## src/rtl/y86_pkg.sv

```systemverilog
// Shared Y86-64 definitions: register IDs and the basic data types used by the
// fetch, decode and write-back stages.
package y86_pkg;

  localparam int unsigned WORD_W   = 64;
  localparam int unsigned NUM_REGS = 15;

  typedef logic [3:0]        reg_id_t;
  typedef logic [WORD_W-1:0] word_t;

  localparam reg_id_t RRAX  = 4'h0;
  localparam reg_id_t RRCX  = 4'h1;
  localparam reg_id_t RRDX  = 4'h2;
  localparam reg_id_t RRBX  = 4'h3;
  localparam reg_id_t RRSP  = 4'h4;
  localparam reg_id_t RRBP  = 4'h5;
  localparam reg_id_t RRSI  = 4'h6;
  localparam reg_id_t RRDI  = 4'h7;
  localparam reg_id_t RR8   = 4'h8;
  localparam reg_id_t RR9   = 4'h9;
  localparam reg_id_t RR10  = 4'hA;
  localparam reg_id_t RR11  = 4'hB;
  localparam reg_id_t RR12  = 4'hC;
  localparam reg_id_t RR13  = 4'hD;
  localparam reg_id_t RR14  = 4'hE;
  localparam reg_id_t RNONE = 4'hF;

  // True when the ID names a real architectural register.
  function automatic logic is_reg(input reg_id_t id);
    return id != RNONE;
  endfunction

endpackage

```

## src/rtl/regfile_read_port.sv

```systemverilog
// One combinational read port of the Y86-64 register file.
// Returns 0 for RNONE and while reset is asserted. With REGFILE_BYPASS_EN defined,
// a read that hits a same-cycle write returns the write data (valM over valE).
module regfile_read_port
  import y86_pkg::*;
#(
  parameter int unsigned DATA_W = 64
) (
  input  logic              rst_n_i,
  input  logic              wr_en_i,
  input  reg_id_t           src_i,
  input  logic [DATA_W-1:0] regs_i [NUM_REGS],
  input  reg_id_t           dst_e_i,
  input  logic [DATA_W-1:0] val_e_i,
  input  reg_id_t           dst_m_i,
  input  logic [DATA_W-1:0] val_m_i,
  output logic [DATA_W-1:0] rdata_o
);

`ifndef REGFILE_BYPASS_EN
  // Write-port inputs only matter to the bypass build.
  logic unused_bypass;
  assign unused_bypass = ^{wr_en_i, dst_e_i, val_e_i, dst_m_i, val_m_i};
`endif

  // Select stored value, optionally overridden by an in-flight write.
  always_comb begin
    rdata_o = '0;
    if (rst_n_i && is_reg(src_i)) begin
      rdata_o = regs_i[src_i];
`ifdef REGFILE_BYPASS_EN
      if (wr_en_i) begin
        if (src_i == dst_m_i) begin
          rdata_o = val_m_i;
        end else if (src_i == dst_e_i) begin
          rdata_o = val_e_i;
        end
      end
`endif
    end
  end

endmodule

```

## src/rtl/reg_file.sv

```systemverilog
// Y86-64 SEQ register file: 15 x DATA_W registers, two write ports (E, M) and two
// combinational read ports (A, B), plus a committed-write counter.
// Optional macro REGFILE_BYPASS_EN enables same-cycle write-to-read forwarding.
module reg_file
  import y86_pkg::*;
#(
  parameter int unsigned       DATA_W    = 64,
  parameter logic [DATA_W-1:0] RSP_RESET = '0
) (
  input  logic              clk_i,
  input  logic              rst_n_i,
  input  logic              wr_en_i,
  input  reg_id_t           dst_e_i,
  input  logic [DATA_W-1:0] val_e_i,
  input  reg_id_t           dst_m_i,
  input  logic [DATA_W-1:0] val_m_i,
  input  reg_id_t           src_a_i,
  input  reg_id_t           src_b_i,
  output logic [DATA_W-1:0] val_a_o,
  output logic [DATA_W-1:0] val_b_o,
  output logic [31:0]       wr_cnt_o
);

  logic [DATA_W-1:0] regs_q [NUM_REGS];
  logic [DATA_W-1:0] regs_d [NUM_REGS];
  logic [31:0]       wr_cnt_q, wr_cnt_d;

  logic we_e, we_m, we_e_eff;

  // Decode port activity; on a collision the E write is dropped so M wins.
  always_comb begin
    we_m     = wr_en_i && is_reg(dst_m_i);
    we_e     = wr_en_i && is_reg(dst_e_i);
    we_e_eff = we_e && !(we_m && (dst_e_i == dst_m_i));
  end

  // Next register contents and write count.
  always_comb begin
    for (int i = 0; i < NUM_REGS; i++) begin
      regs_d[i] = regs_q[i];
      if (we_m && (dst_m_i == reg_id_t'(i))) begin
        regs_d[i] = val_m_i;
      end else if (we_e_eff && (dst_e_i == reg_id_t'(i))) begin
        regs_d[i] = val_e_i;
      end
    end
    wr_cnt_d = wr_cnt_q + 32'(we_e_eff) + 32'(we_m);
  end

  // State update with synchronous reset; write ports are ignored during reset.
  always_ff @(posedge clk_i) begin
    if (!rst_n_i) begin
      for (int i = 0; i < NUM_REGS; i++) begin
        regs_q[i] <= (reg_id_t'(i) == RRSP) ? RSP_RESET : '0;
      end
      wr_cnt_q <= '0;
    end else begin
      for (int i = 0; i < NUM_REGS; i++) begin
        regs_q[i] <= regs_d[i];
      end
      wr_cnt_q <= wr_cnt_d;
    end
  end

  assign wr_cnt_o = wr_cnt_q;

  regfile_read_port #(
    .DATA_W (DATA_W)
  ) u_port_a (
    .rst_n_i (rst_n_i),
    .wr_en_i (wr_en_i),
    .src_i   (src_a_i),
    .regs_i  (regs_q),
    .dst_e_i (dst_e_i),
    .val_e_i (val_e_i),
    .dst_m_i (dst_m_i),
    .val_m_i (val_m_i),
    .rdata_o (val_a_o)
  );

  regfile_read_port #(
    .DATA_W (DATA_W)
  ) u_port_b (
    .rst_n_i (rst_n_i),
    .wr_en_i (wr_en_i),
    .src_i   (src_b_i),
    .regs_i  (regs_q),
    .dst_e_i (dst_e_i),
    .val_e_i (val_e_i),
    .dst_m_i (dst_m_i),
    .val_m_i (val_m_i),
    .rdata_o (val_b_o)
  );

endmodule

```

## config.mk

```make
export PLATFORM = asap7
export DESIGN_NAME = reg_file
export DESIGN_NICKNAME = d
export VERILOG_FILES = /design/src/rtl/y86_pkg.sv /design/src/rtl/regfile_read_port.sv /design/src/rtl/reg_file.sv
export SDC_FILE = /design/constraint.sdc
export NUM_CORES = 2
export LEC_CHECK = 0
export BUFFER_PORTS_ARGS = -buffer_cell BUFx4_ASAP7_75t_R
export CORE_MARGIN = 2.5
export CORE_UTILIZATION = 63
export CORNER = BC
export DETAILED_ROUTE_END_ITERATION = 16
export PLACE_DENSITY_LB_ADDON = 0.08
export SYNTH_ARGS = -nofsm -noshare
export SYNTH_HDL_FRONTEND = slang
export SYNTH_SLANG_ARGS = --single-unit
```

## constraint.sdc

```tcl
# times in ps, capacitances in fF
create_clock -name clk_i -period 440 [get_ports clk_i]
set_input_delay 44 -clock clk_i [delete_from_list [all_inputs] [get_ports clk_i]]
set_output_delay 44 -clock clk_i [all_outputs]
set_load 5 [all_outputs]
```

## asap7_excerpts/config.mk

```make
# Some lines of asap7/config.mk
# The design's config.mk overrides what is set with ?=.
export DONT_USE_CELLS          = *x1p*_ASAP7* *xp*_ASAP7*
export DONT_USE_CELLS          += SDF* ICG*
export IO_PLACER_H             ?= M4
export IO_PLACER_V             ?= M5
export MIN_ROUTING_LAYER       ?= M2
export MIN_CLK_ROUTING_LAYER   ?= M4
export MAX_ROUTING_LAYER       ?= M7
```

## asap7_excerpts/tech.lef

```lef
# Some lines of asap7/lef/asap7_tech_1x_201209.lef
LAYER M2
  TYPE ROUTING ;
  DIRECTION HORIZONTAL ;
  WIDTH 0.018 ;
  PITCH 0.045 0.036 ;
END M2
LAYER M3
  TYPE ROUTING ;
  DIRECTION VERTICAL ;
  PITCH 0.036 ;
  WIDTH 0.018 ;
END M3
LAYER M4
  TYPE ROUTING ;
  DIRECTION HORIZONTAL ;
  PITCH 0.048 ;
  WIDTH 0.024 ;
END M4
LAYER M5
  TYPE ROUTING ;
  DIRECTION VERTICAL ;
  PITCH 0.048 ;
  WIDTH 0.024 ;
END M5
LAYER M6
  TYPE ROUTING ;
  DIRECTION HORIZONTAL ;
  PITCH 0.064 ;
  WIDTH 0.032 ;
END M6
LAYER M7
  TYPE ROUTING ;
  DIRECTION VERTICAL ;
  PITCH 0.064 ;
  WIDTH 0.032 ;
  TYPE ROUTING ;
  DIRECTION VERTICAL ;
END M7
# Some lines of asap7/lef/asap7sc7p5t_28_R_1x_220121a.lef
SITE asap7sc7p5t
  CLASS CORE ;
  SIZE 0.054 BY 0.270 ;
END asap7sc7p5t
```

## asap7_excerpts/setRC.tcl

```tcl
# Some lines of asap7/setRC.tcl
# Resistance in kohm and capacitance in fF, per um of wire. Final timing uses extracted values instead.
set_layer_rc -layer M2 -resistance 4.62311E-02 -capacitance 1.84542E-01
set_layer_rc -layer M3 -resistance 3.63251E-02 -capacitance 1.53955E-01
set_layer_rc -layer M4 -resistance 2.03083E-02 -capacitance 1.89434E-01
set_layer_rc -layer M5 -resistance 1.93005E-02 -capacitance 1.71593E-01
set_layer_rc -layer M6 -resistance 1.18619E-02 -capacitance 1.76146E-01
set_layer_rc -layer M7 -resistance 1.25311E-02 -capacitance 1.47030E-01
set_wire_rc -signal -resistance 3.23151E-02 -capacitance 1.73323E-01
set_wire_rc -clock -resistance 5.13971E-02 -capacitance 1.44549E-01
```

## asap7_excerpts/cells.lib

```liberty
/* Parts of the Liberty data used for synthesis and timing (excerpt, values as in the source).
   Cells: for some kinds of gate, the type with the most total area after synthesis. Some cells of
   the worst setup path after synthesis are included. Some of that path's arcs have their delay
   table, with only the index points near the path's slews and loads. Of an arc's conditions, only
   those that set its delay on the path are kept. The other tables are samples, cut to their first
   index points. Units and nominal conditions, the same in each file, are given once. Other cells,
   attributes and tables are omitted. */
/* asap7/lib/NLDM/asap7sc7p5t_AO_RVT_FF_nldm_211120.lib.gz */
library (asap7sc7p5t_AO_RVT_FF_nldm_211120) {
  delay_model : table_lookup;
  capacitive_load_unit (1,ff);
  leakage_power_unit : "1pW";
  time_unit : "1ps";
  voltage_unit : "1V";
  nom_temperature : 0;
  nom_voltage : 0.77;
  operating_conditions (PVT_0P77V_0C) {
    process : 1;
    temperature : 0;
    voltage : 0.77;
  }
  cell (AO21x1_ASAP7_75t_R) {
    area : 0.08748;
    leakage_power () {
      value : 82.0151;
    }
    pin (Y) {
      direction : output;
      function : "(A1 * A2) + (B)";
    }
    pin (A1) {
      direction : input;
      capacitance : 0.620008;
    }
    pin (A2) {
      direction : input;
      capacitance : 0.634173;
    }
    pin (B) {
      direction : input;
      capacitance : 0.634463;
    }
  }
}
/* asap7/lib/NLDM/asap7sc7p5t_INVBUF_RVT_FF_nldm_220122.lib.gz */
library (asap7sc7p5t_INVBUF_RVT_FF_nldm_211120) {
  lu_table_template (delay_template_7x7_x1) {
    variable_1 : input_net_transition;
    variable_2 : total_output_net_capacitance;
  }
  cell (BUFx2_ASAP7_75t_R) {
    area : 0.0729;
    leakage_power () {
      value : 86.9786;
    }
    pin (Y) {
      direction : output;
      function : "A";
      timing () {
        related_pin : "A";
        timing_sense : positive_unate;
        timing_type : combinational;
        cell_rise (delay_template_7x7_x1) {
          index_1 ("5, 10, 20, 40");
          index_2 ("2.88, 5.76, 11.52");
          values ( \
            "15.1458, 19.2469, 27.0069", \
            "16.6819, 20.7855, 28.5441", \
            "19.4002, 23.4934, 31.2509", \
            "23.184, 27.2907, 35.1222" \
          );
        }
        cell_fall (delay_template_7x7_x1) {
          index_1 ("5, 10, 20");
          index_2 ("1.44, 2.88, 5.76, 11.52, 23.04");
          values ( \
            "13.3951, 15.6055, 19.421, 26.363, 39.8217", \
            "15.033, 17.2451, 21.0313, 27.9712, 41.4448", \
            "18.1586, 20.3794, 24.1683, 31.066, 44.5322" \
          );
        }
      }
    }
    pin (A) {
      direction : input;
      capacitance : 0.577042;
    }
  }
}
/* asap7/lib/NLDM/asap7sc7p5t_OA_RVT_FF_nldm_211120.lib.gz */
library (asap7sc7p5t_OA_RVT_FF_nldm_211120) {
  lu_table_template (delay_template_7x7_x1) {
    variable_1 : input_net_transition;
    variable_2 : total_output_net_capacitance;
  }
  power_lut_template (power_template_7x7_x1) {
    variable_1 : input_transition_time;
    variable_2 : total_output_net_capacitance;
  }
  cell (OA211x2_ASAP7_75t_R) {
    area : 0.11664;
    leakage_power () {
      value : 109.87;
    }
    pin (Y) {
      direction : output;
      function : "(A1 * B * C) + (A2 * B * C)";
      timing () {
        related_pin : "C";
        timing_sense : positive_unate;
        timing_type : combinational;
        when : "(A1 * !A2 * B)";
        cell_rise (delay_template_7x7_x1) {
          index_1 ("5, 10, 20");
          index_2 ("1.44, 2.88, 5.76");
          values ( \
            "20.1835, 23.0649, 27.8431", \
            "20.9652, 23.8461, 28.6242", \
            "22.3236, 25.1895, 29.9572" \
          );
        }
      }
      internal_power () {
        related_pin : "C";
        when : "(!A1 * A2 * B)";
        rise_power (power_template_7x7_x1) {
          index_1 ("5, 10");
          index_2 ("1.44, 2.88");
          values ( \
            "0.241871, 0.248194", \
            "0.239628, 0.245737" \
          );
        }
      }
    }
    pin (A1) {
      direction : input;
      capacitance : 0.541166;
    }
    pin (A2) {
      direction : input;
      capacitance : 0.570419;
    }
    pin (B) {
      direction : input;
      capacitance : 0.437017;
    }
    pin (C) {
      direction : input;
      capacitance : 0.447261;
    }
  }
}
/* asap7/lib/NLDM/asap7sc7p5t_SIMPLE_RVT_FF_nldm_211120.lib.gz */
library (asap7sc7p5t_SIMPLE_RVT_FF_nldm_250407) {
  lu_table_template (delay_template_7x7) {
    variable_1 : input_net_transition;
    variable_2 : total_output_net_capacitance;
  }
  cell (FAx1_ASAP7_75t_R) {
    area : 0.20412;
    pin (CON) {
      direction : output;
      function : "(!A * !B) + (!A * !CI) + (!B * !CI)";
      timing () {
        related_pin : "B";
        timing_sense : negative_unate;
        timing_type : combinational;
        when : "(A * !CI)";
        cell_fall (delay_template_7x7) {
          index_1 ("10, 20, 40");
          index_2 ("2.88, 5.76, 11.52");
          values ( \
            "22.5406, 34.1489, 57.1813", \
            "25.5166, 37.1757, 60.2426", \
            "31.4497, 43.2832, 66.3856" \
          );
        }
      }
    }
    pin (SN) {
      direction : output;
      function : "(A * B * !CI) + (A * !B * CI) + (!A * B * CI) + (!A * !B * !CI)";
    }
    pin (A) {
      direction : input;
      capacitance : 2.04328;
    }
    pin (B) {
      direction : input;
      capacitance : 2.24198;
    }
    pin (CI) {
      direction : input;
      capacitance : 1.65129;
    }
  }
  cell (NAND2x1_ASAP7_75t_R) {
    area : 0.08748;
    pin (Y) {
      direction : output;
      function : "(!A) + (!B)";
      timing () {
        related_pin : "B";
        timing_sense : negative_unate;
        timing_type : combinational;
        cell_rise (delay_template_7x7) {
          index_1 ("20, 40, 80");
          index_2 ("0.72, 1.44, 2.88");
          values ( \
            "10.0462, 12.84, 17.2648", \
            "13.3297, 16.99, 22.7989", \
            "18.2496, 23.0692, 30.6842" \
          );
        }
      }
    }
    pin (A) {
      direction : input;
      capacitance : 1.07898;
    }
    pin (B) {
      direction : input;
      capacitance : 1.08055;
    }
  }
  cell (OR3x1_ASAP7_75t_R) {
    area : 0.08748;
    cell_leakage_power : 72.8067;
    leakage_power () {
      value : 72.8067;
    }
    pin (Y) {
      direction : output;
      function : "(A) + (B) + (C)";
    }
    pin (A) {
      direction : input;
      capacitance : 0.653695;
    }
    pin (B) {
      direction : input;
      capacitance : 0.613187;
    }
    pin (C) {
      direction : input;
      capacitance : 0.646268;
    }
  }
  cell (OR5x1_ASAP7_75t_R) {
    area : 0.11664;
    pin (Y) {
      direction : output;
      function : "(A) + (B) + (C) + (D) + (E)";
      timing () {
        related_pin : "E";
        timing_sense : positive_unate;
        timing_type : combinational;
        cell_fall (delay_template_7x7) {
          index_1 ("40, 80");
          index_2 ("0.72, 1.44");
          values ( \
            "36.176, 39.3605", \
            "39.1863, 42.4702" \
          );
        }
      }
    }
    pin (A) {
      direction : input;
      capacitance : 0.56734;
    }
    pin (B) {
      direction : input;
      capacitance : 0.522478;
    }
    pin (C) {
      direction : input;
      capacitance : 0.520474;
    }
    pin (D) {
      direction : input;
      capacitance : 0.52088;
    }
    pin (E) {
      direction : input;
      capacitance : 0.561649;
    }
  }
}
/* asap7/lib/NLDM/asap7sc7p5t_SEQ_RVT_FF_nldm_220123.lib */
library (asap7sc7p5t_SEQ_RVT_FF_nldm_220123) {
  power_lut_template (passive_power_template_7x1) {
    variable_1 : input_transition_time;
  }
  cell (DFFHQNx1_ASAP7_75t_R) {
    area : 0.2916;
    leakage_power () {
      value : 150.698;
    }
    pin (QN) {
      direction : output;
      function : "IQN";
    }
    pin (CLK) {
      direction : input;
      capacitance : 0.52201;
      internal_power () {
        when : "(!D * !QN)";
        fall_power (passive_power_template_7x1) {
          index_1 ("5, 10, 20");
          values ( \
            "0.729938, 0.724046, 0.718802" \
          );
        }
      }
    }
    pin (D) {
      direction : input;
      capacitance : 0.62135;
    }
    ff (IQN,IQNN) {
      clocked_on : "CLK";
      next_state : "!D";
    }
  }
}
```

# The excerpt's cells in the synthesized netlist
[synth_cells_by_type] lib_cell="DFFHQNx1" count=992 total_area_um2=289.267
[synth_cells_by_type] lib_cell="OA211x2" count=1795 total_area_um2=209.369
[synth_cells_by_type] lib_cell="AO21x1" count=1409 total_area_um2=123.259
[synth_cells_by_type] lib_cell="OR3x1" count=1039 total_area_um2=90.892
[synth_cells_by_type] lib_cell="BUFx2" count=1182 total_area_um2=86.168
[synth_cells_by_type] lib_cell="NAND2x1" count=801 total_area_um2=70.071
[synth_cells_by_type] lib_cell="OR5x1" count=7 total_area_um2=0.816
[synth_cells_by_type] lib_cell="FAx1" count=1 total_area_um2=0.204
[synth_cells_by_type] lib_cell="types not in the excerpt (22)" count=2765 total_area_um2=218.394
[synth_cells_by_type] lib_cell="all cells" count=9991 total_area_um2=1088.441

# Worst setup path after synthesis, arc by arc
# No wires, ideal clock.
[synth_launch] path_kind="input port to flip-flop" port_arrival_ps=44.0
[synth_arcs] lib_cell="BUFx2" pins="A->Y" edges="rise->rise" input_slew_ps=0.0 output_load_fF=6.27 arc_delay_ps=18.4 t_out_ps=62.4
[synth_arcs] lib_cell="BUFx2" pins="A->Y" edges="rise->rise" input_slew_ps=21.4 output_load_fF=6.12 arc_delay_ps=24.3 t_out_ps=86.6
[synth_arcs] lib_cell="BUFx2" pins="A->Y" edges="rise->rise" input_slew_ps=21.2 output_load_fF=5.70 arc_delay_ps=23.7 t_out_ps=110.3
[synth_arcs] lib_cell="BUFx2" pins="A->Y" edges="rise->rise" input_slew_ps=20.0 output_load_fF=5.52 arc_delay_ps=23.2 t_out_ps=133.5
[synth_arcs] lib_cell="OA211x2" pins="C->Y" edges="rise->rise" input_slew_ps=19.5 output_load_fF=2.24 arc_delay_ps=23.8 t_out_ps=157.3
[synth_arcs] lib_cell="FAx1" pins="B->CON" edges="rise->fall" input_slew_ps=12.9 output_load_fF=3.36 arc_delay_ps=25.4 t_out_ps=182.7
[synth_arcs] lib_cell="OR5x1" pins="E->Y" edges="fall->fall" input_slew_ps=43.9 output_load_fF=0.58 arc_delay_ps=35.8 t_out_ps=218.5
[synth_arcs] lib_cell="BUFx2" pins="A->Y" edges="fall->fall" input_slew_ps=10.8 output_load_fF=5.67 arc_delay_ps=21.2 t_out_ps=239.7
[synth_arcs] lib_cell="OR4x1" pins="C->Y" edges="fall->fall" input_slew_ps=17.1 output_load_fF=1.84 arc_delay_ps=31.3 t_out_ps=271.0
[synth_arcs] lib_cell="BUFx2" pins="A->Y" edges="fall->fall" input_slew_ps=15.9 output_load_fF=6.45 arc_delay_ps=23.7 t_out_ps=294.7
[synth_arcs] lib_cell="OR5x1" pins="D->Y" edges="fall->fall" input_slew_ps=19.0 output_load_fF=2.76 arc_delay_ps=41.3 t_out_ps=336.1
[synth_arcs] lib_cell="NAND2x1" pins="B->Y" edges="fall->rise" input_slew_ps=22.2 output_load_fF=0.44 arc_delay_ps=9.3 t_out_ps=345.3
[synth_arcs] lib_cell="OA211x2" pins="B->Y" edges="rise->rise" input_slew_ps=13.4 output_load_fF=0.62 arc_delay_ps=20.1 t_out_ps=365.4
[synth_capture] t_arrival_ps=365.4 required_ps=424.8 slack_ps=59.4

==> results.sh <==
export IMPL_r2r_start="wr_cnt_o[0]"
export IMPL_synthArstFlopShare=0
export IMPL_drt_pass1_iterations=6
export IMPL_clock_latency_ps=93
export IMPL_grt_total_usage=0.208
export IMPL_drc=0
export IMPL_cp_depth=8
export IMPL_place_congestion=0.627
export IMPL_finalSetupTns_ps=0
export IMPL_cts_tree="built"
export IMPL_areaGrowthSynthToFinish_pct=1.12
export IMPL_antenna_cells=0
export IMPL_leakage_nw=820
export IMPL_crit_path_start="src_b_i[0]"
export IMPL_internal_power_w=0.00617
export IMPL_p_seq_frac=0.419
export IMPL_maxCapViolations=0
export IMPL_clkSinkCount=992
export IMPL_synthDistinctLibCells=30
export IMPL_syn_area_sq_mm=0.00109
export IMPL_ys_ff_latch=992
export IMPL_clockBufferDepth=3
export IMPL_cts_htree_levels=2
export IMPL_synth_net_count=10100
export IMPL_cts_resized=0
export IMPL_critPathTopFamily="buffers and inverters"
export IMPL_grt_ovfl_total=0
export IMPL_r2r_end="wr_cnt_o[27]"
export IMPL_ir_drop_mv=4.69
export IMPL_fin_ws_ps=42.1
export IMPL_dpl_hpwl_mm=23.5
export IMPL_netlist_instances=9991
export IMPL_grt_pass1_wl_mm=54.9
export IMPL_syn_avg_cell_area_sq_um=0.109
export IMPL_worst_pin_slew_ps=387
export IMPL_cts_buffers=55
export IMPL_power_switching_w=0.00264
export IMPL_rsz0062_at_grt="false"
export IMPL_violations="slew limit"
export IMPL_finalCritPeriodShare=0.904
export IMPL_hold_path_class="in2reg"
export IMPL_synthFlopType="DFFHQNx1"
export IMPL_pin_count=307
export IMPL_pre_cts_slack_ps=46.7
export IMPL_via_per_inst=10.4
export IMPL_swShare=0.300
export IMPL_grt_pass1_vias=84100
export IMPL_clock_power_share=0.333
export IMPL_crit_slowest_cell="BUFx6f"
export IMPL_yosysSeqAreaShare=0.266
export IMPL_postCtsSetupRepairBufs=0
export IMPL_worstPathCellList="BUFx12 > BUFx6f > BUFx6f > OA211x2 > OR3x1 > AND3x1 > OA21x2 > BUFx4"
export IMPL_max_stage_delay_ps=52
export IMPL_period_minus_slack_ps=398
export IMPL_p_per_area_mw_per_mm2=8000
export IMPL_antenna_left=0
export IMPL_start_kind="input port"
export IMPL_p_comb_frac=0.247
export IMPL_wl_per_cell_um=4.05
export IMPL_hold_violations=0
export IMPL_num_rows=153
export IMPL_dieArea_sq_mm=0.00217
export IMPL_path_common_cell="BUFx6f"
export IMPL_endpoint="val_b_o[59]"
export IMPL_grt_max_degree=180
export IMPL_finClkSkew_ps=6.72
export IMPL_cp_end_kind="output pin"
export IMPL_clk_pin_slew_ps=17
export IMPL_cp_required_ps=396
export IMPL_vias=103000
export IMPL_cp_data_arrival_time_ps=354
export IMPL_numPortBuffers=306
export IMPL_cp_max_fo=66
export IMPL_root_buffer="BUFx8"
export IMPL_ys_warn_count=1
export IMPL_rr_worst_depth=7
export IMPL_wl_mm=39.9
export IMPL_maxSlewHeadroom=-0.210
export IMPL_drive_gt1_frac=0.360
export IMPL_fmax_mhz=2510
export IMPL_core_sq_mm=0.00172
export IMPL_setup_viol=0
export IMPL_die_w_um=46.6
export IMPL_status="finished, violations left"
export IMPL_final_max_slew_viol_count=88
export IMPL_crit_type="in2out"
export IMPL_dr_first_iter_drc_count=3565
export IMPL_nets=9584
export IMPL_fp_dieH_um=46.6
export IMPL_r2r_slack_ps=147
export IMPL_start_util=0.634
export IMPL_path_buf_inv=4
[cell usage in the layout (no fill, tap or decap), types with 13 or more instances in the layout]
cell and instances:
BUFx3 175, BUFx2 64, NAND2x2 13, INVx3 15
AND2x2 652, AO21x1 1409, OAI21x1 13, OR3x1 1036
OA21x2 138, DFFHQNx1 992, AND5x1 200, NOR2x1 67
NAND2x1 788, BUFx4 301, OA211x2 1795, BUFx12 14
INVx1 1000, AND3x1 280, AND4x1 137, BUFx6f 111
AO221x1 64, BUFx16f 50, NOR2x2 13, OAI22x1 64
[routing by layer]
metal | GRT usage | up-vias | wire length, um
M3 | 0.403 | 13400 | 18000
M7 | 0.00143 | - | 35
M2 | 0.451 | 53200 | 10800
M4 | 0.107 | 1679 | 9090
M6 | 0.00434 | 15 | 222
M1 | - | 34400 | -
M5 | 0.0514 | 166 | 1770
[cells in the mapped netlist, drive strengths merged (7+ instances only)]
| library cell | n | area (sq um) |
|---|---|---|
| OR3 | 1039 | 90.9 |
| OR4 | 15 | 1.55 |
| OA21 | 138 | 14.1 |
| NAND2 | 801 | 70.1 |
| OR5 | 7 | 0.816 |
| BUF | 1261 | 94.8 |
| NOR2 | 80 | 7.23 |
| DFFHQN | 992 | 289 |
| OA211 | 1795 | 209 |
| AND2 | 653 | 57.1 |
| OR2 | 9 | 0.787 |
| OAI21 | 13 | 1.52 |
| INV | 1012 | 44.3 |
| OAI22 | 64 | 9.33 |
| AO221 | 64 | 9.33 |
| AO21 | 1409 | 123 |
| AND5 | 204 | 23.8 |
| AND3 | 283 | 24.8 |
| AND4 | 140 | 14.3 |
[cell type report]
type,count,area (sq um)
clock buffers,85,23.6
clock inverters,18,1.90
fillers,9502,615
inverters,1012,44.5
multi-input cells,6726,663
flip-flops and latches,992,289
well taps,383,11.2
repair buffers,649,67.7
[tightest hold or removal path: cells and delay by family]
family,cells,cell delay [ps]
buffers and inverters,1,21
AO/OA/AOI/OAI,2,41
[power groups by stage]
stage / Combinational [W] / Clock, W / Sequential [W]
2_1_floorplan: 0.00173 / 0 / 0.00380
3_3_place_gp: 0.00208 / 0 / 0.00381
3_5_place_dp: 0.00209 / 0 / 0.00381
4_1_cts: 0.00211 / 0.00289 / 0.00370
5_1_grt: 0.00221 / 0.00299 / 0.00370
6_report: 0.00218 / 0.00293 / 0.00369
[kinds of logic (layout without fill, tap and decap cells)]
logic type | Yosys count | count (layout) | synth area share
buffers and inverters | 2273 | 1764 | 0.128
flip-flops | 992 | 992 | 0.266
adder cells (fa/ha/maj) | 1 | 1 | 0.000188
AND/OR/NAND/NOR | 3231 | 3231 | 0.268
AO/OA/AOI/OAI | 3485 | 3485 | 0.337
XOR/XNOR | 9 | 9 | 0.00134
[state kept, by name, indices dropped and copies added (netlist names)]
signal and count:
regs_q 960, wr_cnt_o 32
[how the worst min path moves through the flow]
stage	slack, ps	from	depth (start not counted)	endpoint
6_report	8	val_e_i[42]	3	regs_q[170]
2_1_floorplan	41	wr_cnt_o[27]	1	wr_cnt_o[27]
3_3_place_gp	45	wr_cnt_o[27]	1	wr_cnt_o[27]
4_1_cts	0.6	val_m_i[49]	4	regs_q[177]
3_5_place_dp	46	wr_cnt_o[27]	1	wr_cnt_o[27]
5_1_grt	3	val_e_i[44]	3	regs_q[428]
[what timing repair did]
| item | 4_1_cts | 5_1_grt |
|---|---|---|
| endpoints found under the hold margin | 457 | 0 |
| hold buffers | 56 | 0 |
| setup endpoints to repair | 0 | 0 |
[stage by stage]
step | cell area, sq um | cells | power (W) | hold slack [ps] | utilization
6_report | 1100 | 9865 | 0.00881 | 7.65 | 0.642
5_1_grt | 1100 | 9865 | 0.00889 | 2.55 | 0.642
4_1_cts | 1100 | 9865 | 0.00870 | 0.559 | 0.642
3_5_place_dp | 1070 | 9706 | 0.00590 | 45.9 | 0.624
3_3_place_gp | 1070 | 9706 | 0.00589 | 44.7 | 0.624
2_1_floorplan | 1090 | 9991 | 0.00552 | 40.9 | -
Note: power is estimated with default switching activity, not from simulation.
